`config.mk`:
```
export PLATFORM = ihp-sg13g2
export DESIGN_NAME = i2c_target_regs
export DESIGN_NICKNAME = d
export VERILOG_FILES = /design/src/rtl/i2c_target_regs.sv
export SDC_FILE = /design/constraint.sdc
export NUM_CORES = 1
export LEC_CHECK = 0
export ABC_CLOCK_PERIOD_IN_PS = 2050
export BUFFER_PORTS_ARGS = -buffer_cell sg13g2_buf_4
export CORE_ASPECT_RATIO = 1.75
export CORE_MARGIN = 20
export CORE_UTILIZATION = 40
export DETAILED_ROUTE_END_ITERATION = 7
export GPL_TIMING_DRIVEN = 0
export PLACE_DENSITY_LB_ADDON = 0.2
export SLEW_MARGIN = 25
export SYNTH_ARGS = -nofsm -noshare
export SYNTH_HDL_FRONTEND = slang
export SYNTH_SLANG_ARGS = --single-unit
export TNS_END_PERCENT = 30
```
`constraint.sdc`:
```
create_clock -name clk -period 2.05 [get_ports clk]
set_clock_uncertainty 0.05 [all_clocks]
set_input_delay 0.205 -clock clk [delete_from_list [all_inputs] [get_ports clk]]
set_output_delay 0.205 -clock clk [all_outputs]
set_load 0.01 [all_outputs]
```
`src/rtl/i2c_target_regs.sv`:
```
// ---------------------------------------------------------------------------
// i2c_target_regs
//
// I2C target with a small register file. The master addresses the target,
// writes a register pointer, then writes data bytes (auto-incrementing
// pointer) or issues a repeated START and reads bytes back (auto-incrementing
// on each master ACK). SCL and SDA are oversampled on clk; the target never
// drives SCL.
//
// Optional build macro:
//   I2C_SPIKE_FILTER_EN - adds a 3-sample majority filter behind the 2-flop
//                         synchronizers; rejects 1-clk pulses and adds 2 clk
//                         of edge latency.
//
// Ports:
//   clk        fabric clock, at least 8x the SCL rate
//   rst        synchronous active-high reset
//   scl_in     raw SCL line (asynchronous)
//   sda_in     raw SDA line (asynchronous)
//   sda_oe     1 = pull SDA low (open-drain pad built at the top level)
//   loc_addr   fabric-side register read index
//   loc_rdata  combinational regs[loc_addr]
//   wr_stb     one-cycle pulse when the master writes a register
//   wr_addr    register index written, valid with wr_stb
//   wr_data    byte written, valid with wr_stb
//   busy       high from an address-matched START until STOP or read NACK
//
// wr_stb is a bare strobe: no back-pressure, wr_addr/wr_data are only
// meaningful in the cycle wr_stb is high and hold their value otherwise.
// ---------------------------------------------------------------------------
module i2c_target_regs #(
  parameter logic [6:0] DEV_ADDR = 7'h50,
  parameter int         NUM_REGS = 16,
  parameter int         PTR_W    = 4
) (
  input  logic             clk,
  input  logic             rst,
  input  logic             scl_in,
  input  logic             sda_in,
  output logic             sda_oe,
  input  logic [PTR_W-1:0] loc_addr,
  output logic [7:0]       loc_rdata,
  output logic             wr_stb,
  output logic [PTR_W-1:0] wr_addr,
  output logic [7:0]       wr_data,
  output logic             busy
);

  typedef enum logic [3:0] {
    S_IDLE,
    S_ADDR,
    S_ADDR_ACK,
    S_PTR,
    S_PTR_ACK,
    S_WDATA,
    S_WDATA_ACK,
    S_RDATA,
    S_RD_ACK,
    S_IGNORE
  } state_t;

  state_t           state;
  logic [3:0]       cnt;
  logic [7:0]       shift;
  logic [PTR_W-1:0] ptr;
  logic             rw;
  logic             ack_clk;   // the 9th (ACK) SCL rise has been seen
  logic             fall_d;    // scl fall delayed one clk: sda_oe update slot
  logic [7:0]       regs [NUM_REGS];

  // ---------------------------------------------------------------------
  // Line conditioning
  // ---------------------------------------------------------------------
  logic scl_s1, scl_s2, sda_s1, sda_s2;
  logic scl_cur, sda_cur, scl_prev, sda_prev;

  always_ff @(posedge clk) begin
    if (rst) begin
      scl_s1 <= 1'b1;
      scl_s2 <= 1'b1;
      sda_s1 <= 1'b1;
      sda_s2 <= 1'b1;
    end else begin
      scl_s1 <= scl_in;
      scl_s2 <= scl_s1;
      sda_s1 <= sda_in;
      sda_s2 <= sda_s1;
    end
  end

`ifdef I2C_SPIKE_FILTER_EN
  logic [2:0] scl_f, sda_f;

  always_ff @(posedge clk) begin
    if (rst) begin
      scl_f <= 3'b111;
      sda_f <= 3'b111;
    end else begin
      scl_f <= {scl_f[1:0], scl_s2};
      sda_f <= {sda_f[1:0], sda_s2};
    end
  end

  // Two of three agreeing samples: a single-cycle pulse never wins.
  assign scl_cur = (scl_f[0] & scl_f[1]) | (scl_f[0] & scl_f[2]) | (scl_f[1] & scl_f[2]);
  assign sda_cur = (sda_f[0] & sda_f[1]) | (sda_f[0] & sda_f[2]) | (sda_f[1] & sda_f[2]);
`else
  assign scl_cur = scl_s2;
  assign sda_cur = sda_s2;
`endif

  always_ff @(posedge clk) begin
    if (rst) begin
      scl_prev <= 1'b1;
      sda_prev <= 1'b1;
    end else begin
      scl_prev <= scl_cur;
      sda_prev <= sda_cur;
    end
  end

  logic scl_rise, scl_fall, start_cond, stop_cond;

  assign scl_rise = scl_cur & ~scl_prev;
  assign scl_fall = ~scl_cur & scl_prev;
  // SCL must be high on both samples so a data change racing an SCL fall
  // through the synchronizers is not mistaken for START/STOP.
  assign start_cond = ~sda_cur & sda_prev & scl_cur & scl_prev;
  assign stop_cond  = sda_cur & ~sda_prev & scl_cur & scl_prev;

  // ---------------------------------------------------------------------
  // Protocol engine
  // ---------------------------------------------------------------------
  logic [7:0]       rx_byte;
  logic [PTR_W-1:0] ptr_nxt;

  assign rx_byte = {shift[6:0], sda_cur};
  assign ptr_nxt = ptr + 1'b1;

  always_ff @(posedge clk) begin
    if (rst) begin
      state   <= S_IDLE;
      cnt     <= 4'd0;
      shift   <= 8'h00;
      ptr     <= '0;
      rw      <= 1'b0;
      ack_clk <= 1'b0;
      fall_d  <= 1'b0;
      sda_oe  <= 1'b0;
      busy    <= 1'b0;
      wr_stb  <= 1'b0;
      wr_addr <= '0;
      wr_data <= 8'h00;
      for (int i = 0; i < NUM_REGS; i++) regs[i] <= 8'h00;
    end else begin
      wr_stb <= 1'b0;
      fall_d <= scl_fall;
      if (start_cond) begin
        state   <= S_ADDR;
        cnt     <= 4'd0;
        ack_clk <= 1'b0;
        busy    <= 1'b0;
        sda_oe  <= 1'b0;
      end else if (stop_cond) begin
        // Any partially shifted byte is simply dropped here.
        state   <= S_IDLE;
        cnt     <= 4'd0;
        ack_clk <= 1'b0;
        busy    <= 1'b0;
        sda_oe  <= 1'b0;
      end else begin
        // Bit sampling on SCL rise.
        if (scl_rise) begin
          case (state)
            S_ADDR: begin
              shift <= rx_byte;
              cnt   <= cnt + 4'd1;
              if (cnt == 4'd7) begin
                ack_clk <= 1'b0;
                if (rx_byte[7:1] == DEV_ADDR) begin
                  state <= S_ADDR_ACK;
                  rw    <= rx_byte[0];
                  busy  <= 1'b1;
                end else begin
                  state <= S_IGNORE;
                end
              end
            end
            S_PTR: begin
              shift <= rx_byte;
              cnt   <= cnt + 4'd1;
              if (cnt == 4'd7) begin
                ptr     <= rx_byte[PTR_W-1:0];
                ack_clk <= 1'b0;
                state   <= S_PTR_ACK;
              end
            end
            S_WDATA: begin
              shift <= rx_byte;
              cnt   <= cnt + 4'd1;
              if (cnt == 4'd7) begin
                regs[ptr] <= rx_byte;
                wr_stb    <= 1'b1;
                wr_addr   <= ptr;
                wr_data   <= rx_byte;
                ack_clk   <= 1'b0;
                state     <= S_WDATA_ACK;
              end
            end
            S_ADDR_ACK, S_PTR_ACK, S_WDATA_ACK: ack_clk <= 1'b1;
            S_RDATA: cnt <= cnt + 4'd1;
            S_RD_ACK: begin
              if (!sda_cur) begin
                // Master ACK: prefetch the next byte before the SCL fall.
                ack_clk <= 1'b1;
                ptr     <= ptr_nxt;
                shift   <= regs[ptr_nxt];
              end else begin
                state <= S_IGNORE;
                busy  <= 1'b0;
              end
            end
            default: ;
          endcase
        end

        // Phase changes on SCL fall (only after the ACK clock has run).
        if (scl_fall) begin
          case (state)
            S_ADDR_ACK: begin
              if (ack_clk) begin
                ack_clk <= 1'b0;
                cnt     <= 4'd0;
                if (rw) begin
                  state <= S_RDATA;
                  shift <= regs[ptr];
                end else begin
                  state <= S_PTR;
                end
              end
            end
            S_PTR_ACK: begin
              if (ack_clk) begin
                ack_clk <= 1'b0;
                cnt     <= 4'd0;
                state   <= S_WDATA;
              end
            end
            S_WDATA_ACK: begin
              if (ack_clk) begin
                ack_clk <= 1'b0;
                cnt     <= 4'd0;
                ptr     <= ptr_nxt;
                state   <= S_WDATA;
              end
            end
            S_RDATA: begin
              if (cnt == 4'd8) state <= S_RD_ACK;
              else shift <= {shift[6:0], 1'b0};
            end
            S_RD_ACK: begin
              if (ack_clk) begin
                ack_clk <= 1'b0;
                cnt     <= 4'd0;
                state   <= S_RDATA;
              end
            end
            default: ;
          endcase
        end

        // SDA drive changes one clk after the SCL fall, reflecting the
        // state chosen at that fall.
        if (fall_d) begin
          case (state)
            S_ADDR_ACK, S_PTR_ACK, S_WDATA_ACK: sda_oe <= 1'b1;
            S_RDATA: sda_oe <= ~shift[7];
            default: sda_oe <= 1'b0;
          endcase
        end
      end
    end
  end

  assign loc_rdata = regs[loc_addr];

endmodule
```
[Yosys cells after proc, flatten, opt, wreduce, memory -nomap -nowiden]
Memories as Yosys holds them, arrays and structs flattened. A register that Yosys moved wholly into a read port is not among the register bits.
Index checks and enable logic that the tools add are counted.
Word-level totals
  word-level logic and storage cells: 125
  flip-flop bits (word level): 44
  memories kept: 1
  RAM bits: 128
  input bits: 8
  output and inout bits: 23
Memory list
  regs: words 16, bits a word 8, read ports 3, clocked after Yosys merged registers in 1, wr ports 16, RTL line 69  | logic [7:0] regs [NUM_REGS];
Operators by class
  eq/ne operators: 14
  add/sub/neg operators: 2
  reductions and logical operators: 12
  bitwise operators: 15
  muxes and demuxes: 62
Operator list (count)
  $mux W4: 25
  $mux W8: 7
  $pmux W4 S4: 2
  $pmux W8 S2: 2
  $mux W1: 21
  $eq A4 B3 Y1 const B: 5
  $reduce_and A5 Y1: 2
  $reduce_or A3 Y1: 3
  $add A4 B1 Y4 const B: 2
  $and A1 B1 Y1: 8
  $eq A4 B2 Y1 const B: 2
  $eq A4 B4 Y1 const B: 2
  $pmux W4 S2: 1
  $reduce_or A4 Y1: 2
  $reduce_or A8 Y1: 1
  $eq A7 B7 Y1 const B: 1
  $not A1 Y1: 7
  $ne A2 B2 Y1 const B: 3
  $reduce_and A6 Y1: 1
  $eq A4 B1 Y1 const B: 1
  $pmux W1 S2: 2
  $mux W3: 1
  $pmux W1 S3: 1
  $reduce_and A2 Y1: 1
  2 further kinds: 2

[Longest topological paths before layout]
  depth in word-level cells: 10
  gate-level depth with buffers: 11
  mapped depth without buffers: 6

[Worst setup path after synthesis]
Ideal clock, no wire load.
  path type: input port to output port
  from: in loc_addr[0]
  to: out loc_rdata[0]
  required time: 1795 ps
  stages: 4
  buffers on the path: 2
  arrival time: 1216 ps
  path slack: 579 ps
  path through: buf_1 buf_1 mux4_1 mux4_1
On the way
  word-level cells in the longest chain between the ends: 1
Ends and longest elaborated chain
  start: declaration: RTL line 41  | input logic [PTR_W-1:0] loc_addr,
  $mem_v2 Z16 W8
  end: declaration: RTL line 42  | output logic [7:0] loc_rdata,
Every way passes these cells.

[Worst setup path in the final report]
  from: reg ptr[1]
  to: reg shift[0]
On the way
  word-level cells in the longest chain between the ends: 9
Ends and longest elaborated chain
  start: declaration: RTL line 65  | logic [PTR_W-1:0] ptr;
  start signal: assignment: RTL line 193  | ptr <= rx_byte[PTR_W-1:0];
  start signal: assignment: RTL line 216  | ptr <= ptr_nxt;
  start signal: assignment: RTL line 253  | ptr <= ptr_nxt;
  $add A4 B1 Y4 *: RTL line 138  | assign ptr_nxt = ptr + 1'b1;
  $mem_v2 Z16 W8 *
  $mux W8 *: RTL line 213  | if (!sda_cur) begin
  $pmux W8 S2 *: RTL line 174  | case (state)
  $mux W8 *: RTL line 173  | if (scl_rise) begin
  $mux W8: RTL line 234  | if (rw) begin
  $mux W8: RTL line 231  | if (ack_clk) begin
  $pmux W8 S2: RTL line 229  | case (state)
  $mux W8 *: RTL line 228  | if (scl_fall) begin
  end signal: assignment: RTL line 217  | shift <= regs[ptr_nxt];
  end signal: assignment: RTL line 236  | shift <= regs[ptr];
  end signal: assignment: RTL line 259  | else shift <= {shift[6:0], 1'b0};
  end: declaration: RTL line 64  | logic [7:0] shift;
Every way passes the cells marked *; elsewhere a longest branch is shown, timed or not.
A chain may end at the register's enable or synchronous reset.

==> summary.txt <==
Clock network
  • Clock transition at path regs: 0.02 ns
  • Clock root buffer: buf_16
  • # clock sinks: 176
  • Worst-skew pair later-pin latency: 0.30 ns
  • Clock tree buffer depth: 3
  • TritonCTS Buffers: 49
  • H-tree Lvls: 5
  • CTS tree: built

Setup path
  • Critical Path End Type: flop
  • CP max stage cell: mux4_1
  • Worst path arrival time: 2.10 ns
  • Worst Path Required: 2.16 ns
  • Max incr delay on CP: 0.35 ns
  • Reg-to-reg setup timing slack: 0.06 ns
  • R2R Path End: shift[0]
  • CP bufs+invs: 3
  • Crit path max fanout: 8
  • Reg2Reg Depth: 8
  • Startpoint types: flop
  • CP Class: flop to flop
  • Stages on worst setup path: 8
  • Critical Path Source: ptr[1]
  • CP Cell Sequence: buf_2, nand2_1, xnor2_1, buf_2, buf_2, mux4_1, a221oi_1, a221oi_1
  • CP most frequent cell: buf_2
  • Crit path capture: shift[0]
  • Origin of the critical flop-to-flop path: ptr[1]
  • Kind of cell adding the most delay to the critical path: buffers and inverters

STA
  • Period utilization: 0.9708
  • Max-fanout violation count: 1
  • Final hold violation count: 0
  • Achievable Freq: 502.5 MHz
  • Final hold slack: 0.2273 ns
  • Unrepaired setup endpoints after global routing: yes
  • Post-route minimum period: 1.990 ns
  • Setup Viol. Count Final: 0
  • Worst-margin pin slew: 0.5583 ns
  • Final Max Slew Viols: 0
  • Max-slew headroom: 0.7773

Placed design
  • PortBufs: 26
  • Placed Area: 22830 um2
  • Dpl hpwl: 50.20 mm
  • RePlAce Congestion: 0.4897

Floorplanning
  • Tap Cells: 0
  • Rows: 78
  • Core Box Area: 50380 um2
  • Starting Density: 0.4077
  • I/O Pins: 31
  • Die W: 211.3 um
  • Die area: 71790 um2
  • Die Height: 339.8 um

Run status
  • Failing checks: fanout limit
  • Status: complete, but fails checks

Global routing
  • Gr usage total: 0.1127
  • Largest net degree at the start of global routing: 17
  • Initial antenna violation count: 0
  • Vias in the first global route: 9555
  • Gr ovfl total: 0
  • Global-route wire length before repair: 84.86 mm

Routing
  • DRC Markers: 0
  • Iteration-0 DRC Markers: 1051
  • Initial DRT Pass Iterations: 4
  • Antenna-violating nets left: 0
  • Routed WL: 61.62 mm
  • Routed vias: 10720
  • DR vias/cell: 7.205
  • DR WL/cell: 41.41 um

Pwr
  • Pwr/cell area: 388.1 nW/um2
  • Switch share: 0.1623
  • Sequential power share: 0.470
  • Total power: 9937 uW
  • Largest vdd supply drop: 0.01025 V
  • Combinational share of power: 0.038
  • Internal power: 8323 uW
  • Pleak: 1.705 uW
  • NetSw: 1612 uW
  • Clock share of power: 0.492

Yosys
  • Cell Area, Synth: 20540 um2
  • Avg Inst Size Synth: 18.65 um2
  • Ys Warns: 1
  • Post-Syn Instances: 1101
  • Top cell type by total area after synthesis: dfrbpq_1
  • Sequential fraction of the synthesis area: 0.4198
  • #FFs+latches synth: 176
  • Netlist cell types: 35
  • Most area-consuming cells after synthesis: dfrbpq_1 (42%), mux4_1 (21%), o21ai_1 (7.0%)
  • Top-area cell type share of the netlist area: 0.4198

Layout
  • Filler Cells Inserted: 2803
  • Ant diodes: 0
  • Area grow syn2layout: 24.67%
  • Layout cell share with drive strength beyond 1: 0.1243
  • Total Nets Final: 1482
  • Post-Route Utilization: 0.5082
  • Final design area excluding fillers: 25610 um2

Flow run
  • Max cap viols: 0

Worst hold path
  • Worst hold path class: flop to flop
[final cells by class]
type                    count  area, um2  share of cell area
plain buffers             110       1116             0.04358
tie cells                 176       1277             0.04988
inverters                  17      92.53            0.003614
clock buffers              49       2223             0.08680
repair buffers            147       1459             0.05697
flip-flops and latches    176       8622              0.3367
clock inverters            16      87.09            0.003401
multi-input cells         797      10730              0.4190
[cells in the final DEF, fill, tap and decap left out, drive strengths merged, types with 15 or more instances in the layout]
cell    instances
nor2b          16
nor3           29
a22oi          17
a21oi          28
nand2b        139
tiehi         176
dfrbpq        176
o21ai         158
mux4          115
inv            33
nor2           28
nand2         180
buf           304
or2            15
[Yosys cell counts]
cell      count
dfrbpq_1    176
nand2_1     170
o21ai_1     158
nand2b_1    136
mux4_1      115
buf_1        68
a21oi_1      28
nor2_1       27
buf_2        23
a22oi_1      17
inv_1        17
nor2b_1      16
nor3_1       16
or2_1        15
a221oi_1     14
mux2_1       13
nor3_2       13
nand2_2      10
buf_4         9
buf_8         9
nand3_1       9
a21o_1        7
and2_1        5
nor4_2        5
and3_1        4
xnor2_1       4
nand2b_2      3
nand4_1       3
nor4_1        3
xor2_1        3
buf_16        1
nand3b_1      1
nor2_2        1
or3_1         1
tiehi         1
[power groups by stage]
| stage | clock network [uW] | logic (uW) | registers (uW) |
|---|---|---|---|
| after CTS | 4910 | 366 | 4670 |
| after global placement | 0 | 337 | 4700 |
| after floorplan | 0 | 262 | 4700 |
| after global routing | 5060 | 399 | 4670 |
| final | 4890 | 376 | 4670 |
| after detailed placement | 0 | 364 | 4700 |
[state kept, by name (all words and copies together) (netlist names), named ones only]
register,flops
wr_addr,4
wr_data,8
ptr,4
fall_d,1
cnt,4
ack_clk,1
scl_prev,1
wr_stb,1
scl_s1,1
sda_s1,1
scl_cur,1
rw,1
regs,128
sda_oe,1
busy,1
sda_prev,1
state,4
sda_cur,1
shift,8
[worst min-delay path by stage]
stage	start	to	slack [ns]	cells past startpoint
3_3_place_gp	scl_s1	scl_cur	0.22	1
3_5_place_dp	sda_s1	sda_cur	0.22	1
2_1_floorplan	scl_s1	scl_cur	0.22	1
6_report	sda_s1	sda_cur	0.23	1
5_1_grt	sda_s1	sda_cur	0.24	1
4_1_cts	scl_in	scl_s1	0.006	2
[stage by stage]
| stage | instances | TNS [ns] | worst slack [ns] |
|---|---|---|---|
| floorplan | 1276 | 0 | 0.5787 |
| global placement | 1302 | 0 | 0.05140 |
| detailed placement | 1391 | -46.32 | -0.6334 |
| CTS | 1483 | 0 | 0.005186 |
| global route | 1488 | -0.02806 | -0.02262 |
| finish | 1488 | 0 | 0.05995 |
[layer usage]
layer   GRT usage  vias to the layer above  wire length (um)
Metal1          -                     4808                 -
Metal3     0.1158                      777             18220
Metal2     0.3286                     5129             32850
Metal4    0.03474                        7             10500
Metal5          0                        -                36
[logic make-up after synthesis]
group	count (synthesis)	synth area share
XOR/XNOR	7	0.004947
other	1	0.0003534
multiplexers	128	0.2248
AND/OR/NAND/NOR	438	0.1871
flip-flops	176	0.4198
buffers and inverters	127	0.05760
AO/OA/AOI/OAI	224	0.1054
[repair_timing]
action                                 4_1_cts  5_1_grt
setup buffers                               26        4
hold buffers                                 1        1
setup endpoints to repair                  131       81
gates resized for setup                     27       15
endpoints found under the hold margin        1        1
pin swaps                                   16        4
No activity file was read; power rests on OpenSTA's default activity.
